## src/rtl/slv_rr_arbiter.sv

```systemverilog
// Round-robin arbiter multiplexing NUM_SLV slave streams into one FIFO write port.
// Per-grant burst limit, lossless valid/ready handshake, registered write-side outputs.
module slv_rr_arbiter #(
    parameter int unsigned NUM_SLV   = 4,
    parameter int unsigned DW        = 32,
    parameter int unsigned PW        = 8,
    parameter int unsigned MW        = 2,
    parameter int unsigned BURST_MAX = 16,
    localparam int unsigned SW       = $clog2(NUM_SLV)
) (
    input  logic                  clk,
    input  logic                  rst_n,
    input  logic [NUM_SLV*MW-1:0] slv_mode,
    input  logic [NUM_SLV-1:0]    slv_data_valid,
    input  logic [NUM_SLV*DW-1:0] slv_data,
    input  logic [NUM_SLV*PW-1:0] slv_proc_val,
    output logic [NUM_SLV-1:0]    slv_ready,
    input  logic                  fifo_full,
    input  logic                  mstr_cmplt,
    output logic [MW-1:0]         slvx_mode,
    output logic [DW-1:0]         slvx_data,
    output logic [PW-1:0]         slvx_proc_val,
    output logic                  slvx_data_valid,
    output logic [SW-1:0]         data_source,
    output logic                  grant_active
);

    localparam int unsigned CW = $clog2(BURST_MAX + 1);

    typedef enum logic {
        S_IDLE  = 1'b0,
        S_GRANT = 1'b1
    } state_t;

    state_t              r_state;
    state_t              w_state_nxt;
    logic [SW-1:0]       r_grant;
    logic [SW-1:0]       r_last_grant;
    logic [CW-1:0]       r_beat_cnt;
    logic                r_vld;
    logic [MW-1:0]       r_mode;
    logic [DW-1:0]       r_data;
    logic [PW-1:0]       r_pval;
    logic [SW-1:0]       r_src;

    logic [NUM_SLV-1:0]  w_req;
    logic [MW-1:0]       w_mode [NUM_SLV];
    logic [DW-1:0]       w_data [NUM_SLV];
    logic [PW-1:0]       w_pval [NUM_SLV];
    logic [NUM_SLV-1:0]  w_ready;
    logic                w_xfer;
    logic                w_pick_vld;
    logic [SW-1:0]       w_pick;

    // Unpack the per-slave buses and derive request flags.
    always_comb begin
        for (int i = 0; i < NUM_SLV; i++) begin
            w_mode[i] = slv_mode[i*MW +: MW];
            w_data[i] = slv_data[i*DW +: DW];
            w_pval[i] = slv_proc_val[i*PW +: PW];
            w_req[i]  = (w_mode[i] != '0);
        end
    end

    // Descending scan so the nearest requester after last_grant wins.
    always_comb begin
        w_pick_vld = 1'b0;
        w_pick     = '0;
        for (int k = NUM_SLV; k >= 1; k--) begin
            int idx;
            idx = (int'(r_last_grant) + k) % NUM_SLV;
            if (w_req[idx]) begin
                w_pick_vld = 1'b1;
                w_pick     = SW'(idx);
            end
        end
    end

    always_ff @(posedge clk or negedge rst_n) begin
        if (!rst_n) begin
            r_state <= S_IDLE;
        end else begin
            r_state <= w_state_nxt;
        end
    end

    always_comb begin
        w_state_nxt = r_state;
        w_ready     = '0;
        w_xfer      = 1'b0;
        case (r_state)
            S_IDLE: begin
                if (!mstr_cmplt && w_pick_vld) begin
                    w_state_nxt = S_GRANT;
                end
            end
            S_GRANT: begin
                w_ready[r_grant] = ~fifo_full & ~mstr_cmplt;
                w_xfer           = w_ready[r_grant] & slv_data_valid[r_grant];
                if (!w_req[r_grant] || mstr_cmplt ||
                    (w_xfer && (r_beat_cnt == CW'(BURST_MAX - 1)))) begin
                    w_state_nxt = S_IDLE;
                end
            end
            default: w_state_nxt = S_IDLE;
        endcase
    end

    // Grant bookkeeping and the registered write-side beat.
    always_ff @(posedge clk or negedge rst_n) begin
        if (!rst_n) begin
            r_grant      <= '0;
            r_last_grant <= SW'(NUM_SLV - 1);
            r_beat_cnt   <= '0;
            r_vld        <= 1'b0;
            r_mode       <= '0;
            r_data       <= '0;
            r_pval       <= '0;
            r_src        <= '0;
        end else begin
            r_vld <= w_xfer;
            if (w_xfer) begin
                r_mode <= w_mode[r_grant];
                r_data <= w_data[r_grant];
                r_pval <= w_pval[r_grant];
                r_src  <= r_grant;
            end
            if (r_state == S_IDLE && w_state_nxt == S_GRANT) begin
                r_grant      <= w_pick;
                r_last_grant <= w_pick;
                r_beat_cnt   <= '0;
            end else if (w_xfer) begin
                r_beat_cnt <= r_beat_cnt + CW'(1);
            end
        end
    end

    assign slv_ready       = w_ready;
    assign slvx_data_valid = r_vld;
    assign slvx_mode       = r_mode;
    assign slvx_data       = r_data;
    assign slvx_proc_val   = r_pval;
    assign data_source     = r_src;
    assign grant_active    = (r_state == S_GRANT);

endmodule

```

## config.mk

```make
export PLATFORM = asap7
export DESIGN_NAME = slv_rr_arbiter
export DESIGN_NICKNAME = d
export VERILOG_FILES = /design/src/rtl/slv_rr_arbiter.sv
export SDC_FILE = /design/constraint.sdc
export NUM_CORES = 1
export LEC_CHECK = 0
export BUFFER_PORTS_ARGS = -buffer_cell BUFx2_ASAP7_75t_R
export CAP_MARGIN = 10
export CORE_MARGIN = 1.5
export CORE_UTILIZATION = 53
export CORNER = TC
export DETAILED_ROUTE_END_ITERATION = 10
export GPL_TIMING_DRIVEN = 0
export PLACE_DENSITY_LB_ADDON = 0.05
export REMOVE_ABC_BUFFERS = 1
export SETUP_SLACK_MARGIN = 2.0
export SLEW_MARGIN = 30
export SYNTH_ARGS = -nofsm -noshare
export SYNTH_HDL_FRONTEND = slang
export SYNTH_SLANG_ARGS = --single-unit
```

## constraint.sdc

```tcl
# times in ps, capacitances in fF
create_clock -name clk -period 760 [get_ports clk]
set_clock_uncertainty 15 [all_clocks]
set_input_delay 152 -clock clk [delete_from_list [all_inputs] [get_ports clk]]
set_output_delay 152 -clock clk [all_outputs]
set_load 5 [all_outputs]
```

## asap7_excerpts/config.mk

```make
# Excerpt of asap7/config.mk
# A value set with ?= is a default, which the design's own settings replace.
export DONT_USE_CELLS          = *x1p*_ASAP7* *xp*_ASAP7*
export DONT_USE_CELLS          += SDF* ICG*
export PLACE_DENSITY ?= 0.60
export MIN_ROUTING_LAYER       ?= M2
export MIN_CLK_ROUTING_LAYER   ?= M4
export MAX_ROUTING_LAYER       ?= M7
```

## asap7_excerpts/tech.lef

```lef
# Excerpt of asap7/lef/asap7_tech_1x_201209.lef
LAYER M2
  TYPE ROUTING ;
  DIRECTION HORIZONTAL ;
  WIDTH 0.018 ;
  PITCH 0.045 0.036 ;
END M2
LAYER M3
  TYPE ROUTING ;
  DIRECTION VERTICAL ;
  PITCH 0.036 ;
  WIDTH 0.018 ;
END M3
LAYER M4
  TYPE ROUTING ;
  DIRECTION HORIZONTAL ;
  PITCH 0.048 ;
  WIDTH 0.024 ;
END M4
LAYER M5
  TYPE ROUTING ;
  DIRECTION VERTICAL ;
  PITCH 0.048 ;
  WIDTH 0.024 ;
END M5
LAYER M6
  TYPE ROUTING ;
  DIRECTION HORIZONTAL ;
  PITCH 0.064 ;
  WIDTH 0.032 ;
END M6
LAYER M7
  TYPE ROUTING ;
  DIRECTION VERTICAL ;
  PITCH 0.064 ;
  WIDTH 0.032 ;
  TYPE ROUTING ;
  DIRECTION VERTICAL ;
END M7
# Excerpt of asap7/lef/asap7sc7p5t_28_R_1x_220121a.lef
SITE asap7sc7p5t
  CLASS CORE ;
  SIZE 0.054 BY 0.270 ;
END asap7sc7p5t
```

## asap7_excerpts/setRC.tcl

```tcl
# Excerpt of asap7/setRC.tcl
# Resistance in kohm and capacitance in fF, per um of wire. Final timing uses extracted values instead.
set_layer_rc -layer M2 -resistance 4.62311E-02 -capacitance 1.84542E-01
set_layer_rc -layer M3 -resistance 3.63251E-02 -capacitance 1.53955E-01
set_layer_rc -layer M4 -resistance 2.03083E-02 -capacitance 1.89434E-01
set_layer_rc -layer M5 -resistance 1.93005E-02 -capacitance 1.71593E-01
set_layer_rc -layer M6 -resistance 1.18619E-02 -capacitance 1.76146E-01
set_layer_rc -layer M7 -resistance 1.25311E-02 -capacitance 1.47030E-01
set_wire_rc -signal -resistance 3.23151E-02 -capacitance 1.73323E-01
set_wire_rc -clock -resistance 5.13971E-02 -capacitance 1.44549E-01
```

## asap7_excerpts/cells.lib

```liberty
/* Parts of the Liberty data used for synthesis and timing (excerpt, values as in the source).
   Cells: for some kinds of gate, the type with the most instances after synthesis (run 1). It also
   covers part of the worst setup path after layout (run 1). Some of that path's arcs have their
   delay table, in full. Where several tables fit an arc's edges, the slowest sets its delay; tables
   that set no delay on this path are left out. The other tables are samples, cut to their first
   index points. All files have the units and conditions of the first. Everything else is left out.
   */
/* asap7/lib/NLDM/asap7sc7p5t_INVBUF_RVT_TT_nldm_220122.lib.gz */
library (asap7sc7p5t_INVBUF_RVT_TT_nldm_211120) {
  delay_model : table_lookup;
  capacitive_load_unit (1,ff);
  leakage_power_unit : "1pW";
  time_unit : "1ps";
  voltage_unit : "1V";
  nom_temperature : 25;
  nom_voltage : 0.7;
  operating_conditions (PVT_0P7V_25C) {
    process : 1;
    temperature : 25;
    voltage : 0.7;
  }
  lu_table_template (delay_template_7x7_x1) {
    variable_1 : input_net_transition;
    variable_2 : total_output_net_capacitance;
  }
  cell (INVx1_ASAP7_75t_R) {
    area : 0.04374;
    leakage_power () {
      value : 51.1588;
    }
    pin (Y) {
      direction : output;
      function : "!A";
    }
    pin (A) {
      direction : input;
      capacitance : 0.619928;
    }
  }
  cell (INVx6_ASAP7_75t_R) {
    area : 0.11664;
    pin (Y) {
      direction : output;
      function : "!A";
      timing () {
        related_pin : "A";
        timing_sense : negative_unate;
        timing_type : combinational;
        cell_rise (delay_template_7x7_x1) {
          index_1 ("5, 10, 20, 40, 80, 160, 320");
          index_2 ("5.76, 11.52, 23.04, 46.08, 92.16, 184.32, 368.64");
          values ( \
            "7.6711, 11.603, 19.3483, 34.7447, 65.5545, 127.194, 250.421", \
            "9.53525, 13.4342, 21.1629, 36.5832, 67.4061, 128.939, 252.184", \
            "12.6904, 17.1762, 24.9473, 40.4207, 71.2218, 132.832, 255.929", \
            "17.0422, 23.2415, 32.4555, 47.887, 78.5252, 139.948, 262.974", \
            "22.972, 31.4833, 44.2382, 62.9308, 93.7836, 155.129, 277.647", \
            "30.9407, 42.7202, 60.4771, 86.5164, 124.221, 185.92, 308.812", \
            "42.0196, 58.287, 82.8681, 118.309, 170.799, 245.667, 369.891" \
          );
        }
      }
    }
    pin (A) {
      direction : input;
      capacitance : 3.48244;
    }
  }
}
/* asap7/lib/NLDM/asap7sc7p5t_OA_RVT_TT_nldm_211120.lib.gz */
library (asap7sc7p5t_OA_RVT_TT_nldm_211120) {
  lu_table_template (delay_template_7x7_x1) {
    variable_1 : input_net_transition;
    variable_2 : total_output_net_capacitance;
  }
  power_lut_template (power_template_7x7_x1) {
    variable_1 : input_transition_time;
    variable_2 : total_output_net_capacitance;
  }
  cell (OA211x2_ASAP7_75t_R) {
    area : 0.11664;
    leakage_power () {
      value : 158.446;
    }
    pin (Y) {
      direction : output;
      function : "(A1 * B * C) + (A2 * B * C)";
      timing () {
        related_pin : "C";
        timing_sense : positive_unate;
        timing_type : combinational;
        when : "(A1 * A2 * B)";
        cell_fall (delay_template_7x7_x1) {
          index_1 ("5, 10, 20, 40, 80, 160, 320");
          index_2 ("1.44, 2.88, 5.76, 11.52, 23.04, 46.08, 92.16");
          values ( \
            "37.0058, 41.0607, 47.5157, 58.1901, 77.7215, 115.512, 190.652", \
            "38.6479, 42.7264, 49.1665, 59.8445, 79.4002, 117.215, 192.336", \
            "42.104, 46.1781, 52.5883, 63.3702, 82.926, 120.724, 195.861", \
            "49.774, 53.8421, 60.2916, 71.0875, 90.6308, 128.458, 203.58", \
            "64.0913, 68.2256, 74.6866, 85.4773, 104.973, 142.811, 217.838", \
            "86.499, 91.0953, 98.195, 109.334, 129.061, 166.855, 241.953", \
            "118.42, 123.889, 131.769, 143.737, 163.894, 201.632, 276.585" \
          );
        }
      }
      internal_power () {
        related_pin : "C";
        when : "(!A1 * A2 * B)";
        rise_power (power_template_7x7_x1) {
          index_1 ("5, 10");
          index_2 ("1.44, 2.88");
          values ( \
            "0.182451, 0.188444", \
            "0.18054, 0.186668" \
          );
        }
      }
    }
    pin (A1) {
      direction : input;
      capacitance : 0.488092;
    }
    pin (A2) {
      direction : input;
      capacitance : 0.516908;
    }
    pin (B) {
      direction : input;
      capacitance : 0.393812;
    }
    pin (C) {
      direction : input;
      capacitance : 0.404454;
    }
  }
}
/* asap7/lib/NLDM/asap7sc7p5t_SEQ_RVT_TT_nldm_220123.lib */
library (asap7sc7p5t_SEQ_RVT_TT_nldm_220123) {
  power_lut_template (passive_power_template_7x1) {
    variable_1 : input_transition_time;
  }
  cell (DFFASRHQNx1_ASAP7_75t_R) {
    area : 0.37908;
    leakage_power () {
      value : 288.555;
    }
    pin (QN) {
      direction : output;
      function : "IQN";
    }
    pin (CLK) {
      direction : input;
      capacitance : 0.462899;
      internal_power () {
        when : "(!D * !RESETN * !SETN * !QN)";
        rise_power (passive_power_template_7x1) {
          index_1 ("5, 10");
          values ( \
            "0.267014, 0.264108" \
          );
        }
      }
    }
    pin (D) {
      direction : input;
      capacitance : 0.561679;
    }
    pin (RESETN) {
      direction : input;
      capacitance : 0.73979;
    }
    pin (SETN) {
      direction : input;
      capacitance : 1.07945;
    }
    ff (IQN,IQNN) {
      clear : "!SETN";
      clocked_on : "CLK";
      next_state : "!D";
      preset : "!RESETN";
    }
  }
}
/* asap7/lib/NLDM/asap7sc7p5t_SIMPLE_RVT_TT_nldm_211120.lib.gz */
library (asap7sc7p5t_SIMPLE_RVT_TT_nldm_211120) {
  lu_table_template (delay_template_7x7_x1) {
    variable_1 : input_net_transition;
    variable_2 : total_output_net_capacitance;
  }
  cell (NAND2x1_ASAP7_75t_R) {
    area : 0.08748;
    leakage_power () {
      value : 91.2355;
    }
    pin (Y) {
      direction : output;
      function : "(!A) + (!B)";
    }
    pin (A) {
      direction : input;
      capacitance : 0.990183;
    }
    pin (B) {
      direction : input;
      capacitance : 0.990331;
    }
  }
  cell (OR3x1_ASAP7_75t_R) {
    area : 0.08748;
    pin (Y) {
      direction : output;
      function : "(A) + (B) + (C)";
      timing () {
        related_pin : "B";
        timing_sense : positive_unate;
        timing_type : combinational;
        cell_fall (delay_template_7x7_x1) {
          index_1 ("5, 10, 20, 40, 80, 160, 320");
          index_2 ("0.72, 1.44, 2.88, 5.76, 11.52, 23.04, 46.08");
          values ( \
            "27.4302, 31.0292, 36.947, 47.2419, 66.3424, 103.807, 178.462", \
            "28.5706, 32.1562, 38.094, 48.3869, 67.5059, 104.964, 179.622", \
            "30.9661, 34.5532, 40.4876, 50.7821, 69.9154, 107.366, 182.025", \
            "35.4464, 39.0772, 45.0603, 55.3883, 74.5117, 111.955, 186.613", \
            "42.1911, 46.0072, 52.2006, 62.8343, 82.1971, 119.682, 194.327", \
            "52.2049, 56.285, 62.7755, 73.5906, 93.0974, 131.046, 205.641", \
            "67.7803, 72.1708, 79.2073, 90.3937, 110.074, 147.822, 223.104" \
          );
        }
      }
    }
    pin (A) {
      direction : input;
      capacitance : 0.591509;
    }
    pin (B) {
      direction : input;
      capacitance : 0.553062;
    }
    pin (C) {
      direction : input;
      capacitance : 0.553348;
    }
  }
}
```

**Cells and area after synthesis (run 1), for the excerpt's cell types**

Cells by type:

| cell type | count | total area (sq um) |
|---|---|---|
| INVx1 | 137 | 5.992 |
| OA211x2 | 90 | 10.498 |
| NAND2x1 | 87 | 7.611 |
| DFFASRHQNx1 | 55 | 20.849 |
| OR3x1 | 48 | 4.199 |
| INVx6 | 1 | 0.117 |
| types not in the excerpt (24) | 138 | 14.522 |
| total | 556 | 63.788 |

**Worst setup path after layout (run 1), arc by arc**

Extracted parasitics: loads include the wires, and delays are computed at the effective capacitance, not at the whole load.

- Kind: register to register
- Clock arrival at the launching flip-flop: 58.9 ps

Arc by arc:

| cell type | arc | transitions | wire delay to the input (ps) | input transition (ps) | fanout | load (fF) | arc delay (ps) | arrival at the output (ps) |
|---|---|---|---|---|---|---|---|---|
| DFFASRHQNx1 | CLK->QN | rise->rise | 0.0 | 28.4 | 10 | 8.04 | 95.4 | 154.2 |
| BUFx6f | A->Y | rise->rise | 1.9 | 85.6 | 12 | 7.73 | 35.5 | 191.6 |
| BUFx6f | A->Y | rise->rise | 0.5 | 18.9 | 14 | 9.81 | 23.4 | 215.5 |
| INVx2 | A->Y | rise->fall | 0.9 | 20.9 | 47 | 31.13 | 54.9 | 271.3 |
| OA211x2 | C->Y | fall->fall | 5.1 | 119.8 | 2 | 1.34 | 74.9 | 351.3 |
| OR3x1 | B->Y | fall->fall | 0.1 | 17.9 | 11 | 9.37 | 60.8 | 412.2 |
| BUFx6f | A->Y | fall->fall | 0.6 | 74.0 | 11 | 10.55 | 39.4 | 452.2 |
| BUFx6f | A->Y | fall->fall | 2.2 | 21.5 | 8 | 9.82 | 26.0 | 480.4 |
| INVx6 | A->Y | fall->rise | 0.8 | 17.4 | 46 | 50.32 | 32.9 | 514.1 |
| XNOR2x2 | B->Y | rise->rise | 20.8 | 106.1 | 1 | 0.54 | 42.3 | 577.3 |
| AND2x2 | B->Y | rise->rise | 0.0 | 11.4 | 1 | 0.64 | 19.5 | 596.8 |

- Arrival: 596.8 ps
- Data required time: 791.3 ps
- Slack: 194.5 ps

==> results.py, run 1 <==
metrics = {
    "timing": {
        "slew_headroom_pct": 41.4,
        "setup_tns_ps": 0,
        "rsz0062_at_grt": "no",
        "min_period_ps": 565,
        "fmax_mhz": 1770,
        "finalHoldViolCount": 0,
        "tightest_slew_ps": 188,
        "fin_ws_ps": 195,
        "setup_violations": 0,
        "drv_slew": 0,
        "period_share_pct": 74.4,
    },
    "yosys": {
        "synth.most_common_cell": "INVx1",
        "synth.distinct_cells": 30,
        "synth_top_area_share_pct": 32.7,
        "netlist_area_um2": 63.8,
        "synth_area_leaders": "DFFASRHQNx1 33%, OA211x2 16%, NAND2x1 12%",
        "synth_ff_type": "DFFASRHQNx1",
        "synth-seq-cells": 55,
        "synth_warnings": 1,
        "syn_avg_cell_area_um2": 0.115,
        "synth_cells": 556,
        "async_flop_share_pct": 100,
        "synth_largest_area_cell": "DFFASRHQNx1",
        "synth.top_cells.by_count": "137 x INVx1, 90 x OA211x2, 87 x NAND2x1",
        "yosysSeqAreaShare_pct": 32.7,
    },
    "job": {
        "maxCapViolCount": 0,
    },
    "placed_design": {
        "placed_cells": 898,
        "dp_hpwl_um": 1380,
        "dp_slack_ps": 210,
        "dpl_cell_area_um2": 84.5,
        "gp_congestion": 0.525,
        "portBuffers": 225,
    },
    "setup_path": {
        "critPathLaunch": "r_grant[1]$_DFFE_PN0P_",
        "path_cells": "BUFx6f > BUFx6f > INVx2 > OA211x2 > OR3x1 > BUFx6f > BUFx6f > INVx6 > XNOR2x2 > AND2x2",
        "path_class": "reg -> reg",
        "crit_path_frequent_cell": "BUFx6f",
        "max_stage_delay_ps": 95,
        "startpoint_type": "register",
        "timing.rr.start": "r_grant[1]$_DFFE_PN0P_",
        "cp-end-kind": "register",
        "r2r_slack_ps": 195,
        "critical_path_required_ps": 791,
        "cp_max_fo": 47,
        "cpMaxStageDelayCell": "DFFASRHQNx1",
        "arrival_ps": 597,
    },
    "final_layout": {
        "n_antenna_cell": 0,
        "instances_no_fill": 906,
        "drive_gt1_share_pct": 43.9,
        "finalInstanceArea_um2": 85.4,
        "nets": 1001,
        "area_growth_pct": 33.9,
    },
    "floorplan": {
        "die_area_um2": 195,
        "io_pins": 226,
        "dieWidth_um": 14.0,
        "die_h_um": 14.0,
        "start_util_pct": 54.1,
        "core_area_um2": 118,
        "num_rows": 40,
    },
    "route": {
        "antenna_left": 0,
        "drtIter0Drc": 78,
        "avgRoutedWirePerCell_um": 1.85,
        "post-route-drc-count": 0,
        "firstDrtPassIters": 2,
        "num_vias": 5835,
        "vias_per_cell": 6.44,
        "routed_wl_um": 1680,
    },
    "clock_network": {
        "post-cts-setup-buffer-count": 0,
        "cts_root_buf": "BUFx4",
        "insertion_delay_ps": 59,
        "cts.path.max_buffers": 2,
        "clkSlewWorstSetupHoldPaths_ps": 28,
        "cts_resized": 0,
        "cts_hold_buf": 0,
        "ctsHtreeMaxLevel": 2,
        "cts_tree": "done",
        "cts.sinks": 55,
        "numCtsBuffers": 5,
    },
    "global_route": {
        "grt_max_degree": 56,
        "grt_util_all_layers_pct": 10.2,
        "groute.layer.m3.usage_pct": 19.5,
        "grt_pass1_wl_um": 2640,
        "use_m2_pct": 20.6,
        "m4_usage_pct": 4.61,
        "grt_most_used_layer": "M2",
        "overflow": 0,
        "grt_pass1_vias": 5614,
    },
    "worst_hold_path": {
        "hp-class": "reg -> reg",
        "hold_start": "slvx_data[6]$_DFFE_PN0P_",
    },
    "power": {
        "power.total_w": 0.000646,
        "irDropWorstVdd_mv": 3.75,
        "p_leak_nw": 63.0,
        "powerDensity_mw_per_mm2": 7570,
    },
    "status": {
        "outcome": "finished, final reports clean",
    },
}
-- power by group --
part | total, W | switching (W) | leakage [nW] | internal, W
Sequential | 0.000176 | 0.0000364 | 9.45 | 0.000140
Combinational | 0.000423 | 0.000227 | 52.4 | 0.000195
Clock | 0.0000478 | 0.0000257 | 1.14 | 0.0000221
Total | 0.000646 | 0.000289 | 63.0 | 0.000357
-- through the flow --
| stage | hold WS, ps | util (%) |
|---|---|---|
| after global placement | 40.9 | 68.8 |
| after detailed placement | 41.3 | 71.7 |
| after floorplan | 39.8 | - |
| final | 39.8 | 72.5 |
| after global routing | 40.7 | 72.5 |
| after CTS | 40.0 | 72.5 |
-- layout by cell type (no fill, tap or decap), drive strengths merged --
master,n
AND2,2
AND3,8
AO21,8
AO221,1
AOI21,3
AOI211,2
BUF,256
DFFASRHQN,55
INV,138
NAND2,88
NAND3,1
NOR2,7
NOR3,1
OA21,6
OA211,90
OA22,1
OAI21,45
OR2,3
OR3,48
OR4,4
OR5,3
TIEHI,55
XNOR2,1
-- critical path, delay by kind of cell, from the launching register on --
| kind | cells | cell delay, ps |
|---|---|---|
| AO/OA/AOI/OAI | 1 | 75 |
| XOR/XNOR | 1 | 42 |
| flip-flops | 1 | 95 |
| buffers and inverters | 6 | 212 |
| AND/OR/NAND/NOR | 2 | 80 |
-- cell families (layout without fill, tap and decap cells) --
logic type / after synthesis / count (layout) / synth area share (%)
AND/OR/NAND/NOR: 165 / 165 / 23.2
other: 1 / 55 / 0.0686
XOR/XNOR: 1 / 1 / 0.251
AO/OA/AOI/OAI: 156 / 156 / 28.3
flip-flops: 55 / 55 / 32.7
buffers and inverters: 178 / 394 / 15.5
-- sequential cells by signal (all words and copies together) (netlist names) --
signal and flops:
slvx_data 32, slvx_proc_val 8, r_beat_cnt 5, data_source 2, r_grant 2, r_last_grant 2, slvx_mode 2, grant_active 1
slvx_data_valid 1
-- path summary, 6_finish.rpt --
kind	end	depth (start not counted)
worst max-delay path	r_beat_cnt[0]$_DFFE_PN0P_	10
max in group asynchronous	r_last_grant[0]$_DFFE_PN1P_	1
worst min-delay path	slvx_data[6]$_DFFE_PN0P_	1
worst max register to register	r_beat_cnt[0]$_DFFE_PN0P_	10
worst min register to register	slvx_data[6]$_DFFE_PN0P_	1
min in group asynchronous	slvx_data[1]$_DFFE_PN0P_	1
-- cell type report --
class / instances / area (um^2)
fill: 714 / 32.4
clock buffer: 8 / 0.933
multi-input combinational: 322 / 33.0
timing repair buffer: 248 / 19.8
sequential: 55 / 20.8
tap: 80 / 2.33
tie: 55 / 2.41
inverter: 138 / 6.12
-- routing by layer --
layer | wire [um] | vias to the layer above
M3 | 750 | 433
M7 | 0 | -
M6 | 0 | 0
M4 | 207 | 133
M1 | - | 2297
M2 | 563 | 2970
M5 | 156 | 2
Power figures use the tool's default switching activity.
==> run 2, diff against run 1 <==
ABC_AREA = 1   (was unset)
CORE_UTILIZATION = 49   (was 53)
clock period = 580 ps   (was 760 ps; I/O delays follow)
==> run 2 against run 1 <==
Against the previous run:
- clock-buffer cell count is 2 lower
- core utilization is 4.2 points lower
- sequential power is 31% higher
- first-iteration DRC count is 100% higher
- via count is 6.2% lower
- setup slack worse by 130 ps
- routed wire length is 0.72% higher
- hold slack better by 3.9 ps
==> results.py, run 2 <==
metrics = {
    "yosys": {
        "async_flop_share_pct": 100,
        "synthAdderAreaFrac_pct": 0,
        "synth_xor_area_share_pct": 0.799,
        "synth.most_common_cell": "AO21x1",
        "yosysSeqAreaShare_pct": 34.6,
        "synth_top_area_share_pct": 34.6,
        "netlist_area_um2": 60.2,
        "synth_ff_type": "DFFASRHQNx1",
        "synth_area_leaders": "DFFASRHQNx1 35%, AO21x1 19%, AO22x1 9.2%",
        "synth_compound_area_share_pct": 35.5,
        "synth.top_cells.by_count": "129 x AO21x1, 59 x INVx1, 57 x NOR2x1",
        "synth-seq-cells": 55,
        "yosys.area_share.simple_pct": 19.4,
        "syn_avg_cell_area_um2": 0.121,
        "synth.distinct_cells": 29,
        "synth_largest_area_cell": "DFFASRHQNx1",
        "synth_comb_area_leader": "compound AO/OA/AOI/OAI gates",
        "synth_warnings": 1,
        "synth_cells": 496,
    },
    "timing": {
        "rsz0062_at_grt": "no",
        "drv_slew": 0,
        "period_share_pct": 88.9,
        "finalHoldViolCount": 0,
        "setup_violations": 0,
        "tightest_slew_ps": 184,
        "fmax_mhz": 1940,
        "min_period_ps": 516,
        "slew_headroom_pct": 42.4,
    },
    "power": {
        "switchingPower_w": 0.000413,
        "p_seq_share_pct": 25.8,
        "switching_share_pct": 46.2,
        "p_clk_share_pct": 5.8,
        "p_leak_nw": 57.8,
        "power.total_w": 0.000894,
        "irDropWorstVdd_mv": 5.25,
        "power_frac_comb_pct": 68.4,
        "powerDensity_mw_per_mm2": 10900,
        "internal-power_w": 0.000481,
    },
    "clock_network": {
        "numCtsBuffers": 5,
        "clkSlewWorstSetupHoldPaths_ps": 28,
        "cts_root_buf": "BUFx4",
        "ctsHtreeMaxLevel": 2,
        "cts.sinks": 55,
        "cts_tree": "done",
        "cts_resized": 0,
        "insertion_delay_ps": 59,
        "cts.path.max_buffers": 2,
    },
    "floorplan": {
        "dieWidth_um": 14.1,
        "die_area_um2": 198,
        "num_rows": 40,
        "start_util_pct": 50.3,
        "io_pins": 226,
        "die_h_um": 14.1,
        "core_area_um2": 120,
    },
    "final_layout": {
        "area_growth_pct": 35.8,
        "finalInstanceArea_um2": 81.7,
        "nets": 943,
        "largest_reg_flops": 32,
        "n_antenna_cell": 0,
        "fillerInstances": 695,
        "layout_commonest_cell": "BUFx2",
        "final_cell_mix": "225 x BUFx2, 129 x AO21x1, 59 x INVx1",
        "fin_util_pct": 68.4,
        "drive_gt1_share_pct": 40.0,
    },
    "worst_hold_path": {
        "hp-class": "reg -> reg",
        "hold_depth": 1,
    },
    "setup_path": {
        "critical_path_required_ps": 607,
        "arrival_ps": 543,
        "startpoint_type": "register",
        "r2r_cells": 12,
        "cp_max_fo": 52,
        "cp-end-kind": "register",
        "path_class": "reg -> reg",
    },
    "route": {
        "drtIter0Drc": 156,
        "antenna_left": 0,
        "num_vias": 5476,
        "firstDrtPassIters": 3,
        "avgRoutedWirePerCell_um": 1.99,
        "vias_per_cell": 6.47,
        "post-route-drc-count": 0,
        "routed_wl_um": 1690,
    },
    "global_route": {
        "grt_max_degree": 56,
        "grt_util_all_layers_pct": 9.97,
        "grt_pass1_wl_um": 2610,
        "grt_pass1_vias": 5317,
        "overflow": 0,
    },
    "status": {
        "outcome": "finished, final reports clean",
    },
    "placed_design": {
        "dp_hpwl_um": 1340,
        "portBuffers": 225,
        "dpl_cell_area_um2": 81.0,
        "gp_congestion": 0.524,
    },
    "job": {
        "maxCapViolCount": 0,
    },
}
==> run 2: cell types whose count changed after synthesis, moves of 4 or more <==
cell     change
OR3x1       -46
AO21x1     +121
INVx1       -78
OAI21x1     -25
AOI21x1      +9
NAND2x1     -70
AO22x1      +42
AND2x2      +42
OA211x2     -90
NOR2x1      +50
BUFx6f       -4
BUFx3        -4
==> run 2: cell type report <==
class / instances / area (um^2) / area share [%]
tie cells: 55 / 2.41 / 2.94
repair buffers: 243 / 19.0 / 23.3
flip-flops and latches: 55 / 20.8 / 25.5
well taps: 80 / 2.33 / 2.85
multi-input cells: 345 / 33.6 / 41.1
clock inverters: 1 / 0.0729 / 0.0892
clock buffers: 6 / 0.583 / 0.714
inverters: 62 / 2.81 / 3.44
==> run 2: per-layer routing <==
| metal | track usage (%) | vias to the layer above | wire, um |
|---|---|---|---|
| M1 | - | 2144 | - |
| M5 | 4.55 | 0 | 141 |
| M4 | 4.75 | 114 | 233 |
| M2 | 21.3 | 2786 | 590 |
| M7 | 0 | - | 0 |
| M6 | 0 | 0 | 0 |
| M3 | 18.7 | 432 | 724 |
==> run 2: final timing paths <==
kind	startpoint	endpoint	slack [ps]
max reg2reg	r_grant[0]$_DFFE_PN0P_	slvx_data[18]$_DFFE_PN0P_	64
min	r_beat_cnt[1]$_DFFE_PN0P_	r_beat_cnt[1]$_DFFE_PN0P_	44
min in group asynchronous	rst_n	slvx_data_valid$_DFF_PN0_	56
min reg2reg	r_beat_cnt[1]$_DFFE_PN0P_	r_beat_cnt[1]$_DFFE_PN0P_	44
max	r_grant[0]$_DFFE_PN0P_	slvx_data[18]$_DFFE_PN0P_	64
max in group asynchronous	rst_n	r_last_grant[1]$_DFFE_PN1P_	402
==> run 2: cell families after synthesis <==
family / Yosys count
buffers and inverters: 96
other: 1
and+or+nand+nor: 131
DFF: 55
xor gates and xnor gates: 3
AOI/OAI and AO/OA: 210
==> run 2: timing repair <==
item	4_1_cts	5_1_grt
endpoints found under the setup margin	0	4
hold endpoints to repair	0	0
setup buffers	0	0
hold buffers	0	0
==> run 2: worst max-delay path: stages (launching register included) <==
cell and delay, ps:
DFFASRHQNx1 90, BUFx6f 37, INVx3 53, NOR2x2 72, AOI22x1 37, AOI21x1 30
BUFx6f 32, BUFx6f 24, BUFx6f 25, BUFx6f 23, BUFx6f 22, NOR2x1 11
AO21x1 17
==> run 2: power groups by stage <==
stage | combinational (W) | sequential (W) | clock [W]
floorplan | 0.000447 | 0.000245 | 0
global placement | 0.000563 | 0.000257 | 0
detailed placement | 0.000610 | 0.000234 | 0
CTS | 0.000611 | 0.000230 | 0.0000529
global route | 0.000640 | 0.000235 | 0.0000561
finish | 0.000611 | 0.000231 | 0.0000520
==> run 2: through the flow <==
| stage | setup TNS, ps | hold slack, ps | setup slack [ps] | cells |
|---|---|---|---|---|
| global placement | -19060 | 43.1 | -405 | 821 |
| global route | 0 | 45.6 | 35.3 | 847 |
| floorplan | -9680 | 41.1 | -219 | 516 |
| finish | 0 | 43.7 | 64.4 | 847 |
| CTS | 0 | 43.9 | 27.4 | 846 |
| detailed placement | 0 | 45.3 | 35.5 | 839 |
==> run 3, diff against run 2 <==
CORE_MARGIN = unset   (was 1.5)
SLEW_MARGIN = 40   (was 30)
==> run 3 against run 2 <==
Against the previous run:
- clock-buffer cell count is 1 higher
- fmax is 2.1% lower
- critical endpoint is now slvx_data[29]$_DFFE_PN0P_
- combinational power is 1% higher
- largest power group unchanged
- critical path type unchanged
- first-iteration DRC count is 30% lower
- routed wire length is 6.9% lower
==> results.py, run 3 (synthesis gave the netlist of run 2 again) <==
metrics = {
    "job": {
        "maxCapViolCount": 0,
    },
    "timing": {
        "min_period_ps": 527,
        "setup_violations": 0,
        "rsz0062_at_grt": "no",
        "drv_slew": 0,
        "slew_headroom_pct": 52.4,
        "fin_ws_ps": 53.2,
        "period_share_pct": 90.8,
        "fmax_mhz": 1900,
        "tightest_slew_ps": 152,
        "finalHoldViolCount": 0,
    },
    "setup_path": {
        "critical_path_required_ps": 608,
        "r2r_slack_ps": 53,
        "path_class": "reg -> reg",
        "timing.rr.start": "r_grant[0]$_DFFE_PN0P_",
        "arrival_ps": 555,
        "cp-end-kind": "register",
        "r2r_cells": 13,
        "startpoint_type": "register",
        "r2r_end": "slvx_data[29]$_DFFE_PN0P_",
        "cp_max_fo": 52,
    },
    "route": {
        "firstDrtPassIters": 3,
        "avgRoutedWirePerCell_um": 1.84,
        "vias_per_cell": 6.42,
        "wl_m2_um": 496,
        "num_vias": 5483,
        "routed_wl_um": 1570,
        "dr_wl_m4_um": 217,
        "m3_length_um": 725,
        "drtIter0Drc": 109,
        "antenna_left": 0,
        "post-route-drc-count": 0,
    },
    "clock_network": {
        "cts_hold_buf": 0,
        "ctsHtreeMaxLevel": 2,
        "clkSlewWorstSetupHoldPaths_ps": 29,
        "post-cts-setup-buffer-count": 0,
        "cts_root_buf": "BUFx4",
        "cts.path.max_buffers": 2,
        "cts.sinks": 55,
        "cts_resized": 0,
        "insertion_delay_ps": 59,
        "cts_tree": "done",
        "numCtsBuffers": 5,
    },
    "placed_design": {
        "dp_hpwl_um": 1260,
        "gp_congestion": 0.549,
        "portBuffers": 225,
        "dpl_cell_area_um2": 81.5,
        "dp_slack_ps": 33.1,
    },
    "global_route": {
        "grt_pass1_wl_um": 2420,
        "grt_util_all_layers_pct": 10.9,
        "grt_max_degree": 56,
        "grt_pass1_vias": 5414,
        "overflow": 0,
    },
    "final_layout": {
        "fillerInstances": 692,
        "nets": 949,
        "area_growth_pct": 38.3,
        "finalInstanceArea_um2": 83.2,
        "fin_util_pct": 70.0,
        "multi_input_area_um2": 33.6,
        "largest_reg_flops": 32,
        "seqCellArea_um2": 20.8,
        "drive_gt1_share_pct": 40.6,
        "n_antenna_cell": 0,
        "layout_commonest_cell": "BUFx2",
        "final_cell_mix": "224 x BUFx2, 129 x AO21x1, 59 x INVx1",
    },
    "floorplan": {
        "die_area_um2": 171,
        "core_area_um2": 119,
        "dieWidth_um": 13.1,
        "io_pins": 226,
        "num_rows": 40,
        "start_util_pct": 50.6,
        "die_h_um": 13.1,
    },
    "power": {
        "p_leak_nw": 60.4,
        "power.total_w": 0.000909,
        "irDropWorstVdd_mv": 5.11,
        "powerDensity_mw_per_mm2": 10900,
    },
    "status": {
        "outcome": "finished, final reports clean",
    },
    "worst_hold_path": {
        "hp-class": "in -> async",
    },
}
## run 3: cell types whose count changed in the layout (fill, tap and decap cells not counted)
cell and change:
BUFx8 +2, BUFx16f +2, INVx3 -2, INVx4 +2, BUFx4f +5, BUFx6f -2, BUFx2 -1, BUFx12f +1
## run 3: where the power goes
group	total, W	switching [W]	internal (W)
logic	0.000617	0.000331	0.000287
clock network	0.0000634	0.0000353	0.0000281
registers	0.000228	0.0000478	0.000180
## run 3: per-stage QoR
step | std cells | hold slack [ps] | TNS, ps
after floorplan | 516 | 41.1 | -9680
after global placement | 821 | 42.5 | -18994
after detailed placement | 843 | 43.2 | 0
after CTS | 851 | 41.9 | 0
after global routing | 854 | 23.8 | 0
final | 854 | 27.1 | 0
## run 3: final cells by class
class / count / area share [%]
multi-input cells: 345 / 40.4
flip-flops and latches: 55 / 25.1
repair buffers: 249 / 24.3
inverters: 62 / 3.40
tie cells: 55 / 2.89
well taps: 80 / 2.80
clock buffers: 7 / 1.03
clock inverters: 1 / 0.105
## run 3: worst max-delay path by stage
| stage | start | to | slack [ps] | cells past startpoint |
|---|---|---|---|---|
| after floorplan | r_grant[0]$_DFFE_PN0P_ | r_beat_cnt[2]$_DFFE_PN0P_ | -219 | 7 |
| after global placement | r_grant[0]$_DFFE_PN0P_ | r_beat_cnt[2]$_DFFE_PN0P_ | -404 | 7 |
| after detailed placement | r_grant[0]$_DFFE_PN0P_ | slvx_data[17]$_DFFE_PN0P_ | 33 | 13 |
| after CTS | r_grant[0]$_DFFE_PN0P_ | slv_ready[2] | 26 | 7 |
| after global routing | r_grant[0]$_DFFE_PN0P_ | slvx_data[29]$_DFFE_PN0P_ | 31 | 13 |
| final | r_grant[0]$_DFFE_PN0P_ | slvx_data[29]$_DFFE_PN0P_ | 53 | 13 |
## run 3: critical path, cell delays in order, from the launching register on
cell         delay [ps]
DFFASRHQNx1          94
BUFx6f               37
BUFx6f               23
INVx4                45
NOR2x2               62
AOI22x1              36
AOI21x1              28
BUFx6f               31
BUFx6f               22
BUFx4f               27
BUFx6f               25
BUFx6f               23
NOR2x1               11
AO21x1               18
## run 3: per-layer routing
| metal | GRT usage (%) | share of wire [%] | vias to the layer above |
|---|---|---|---|
| M6 | 0 | 0 | 0 |
| M7 | 0 | 0 | - |
| M5 | 4.53 | 8.5 | 0 |
| M3 | 22.0 | 46 | 446 |
| M2 | 23.2 | 32 | 2721 |
| M4 | 3.84 | 14 | 159 |
| M1 | - | - | 2157 |
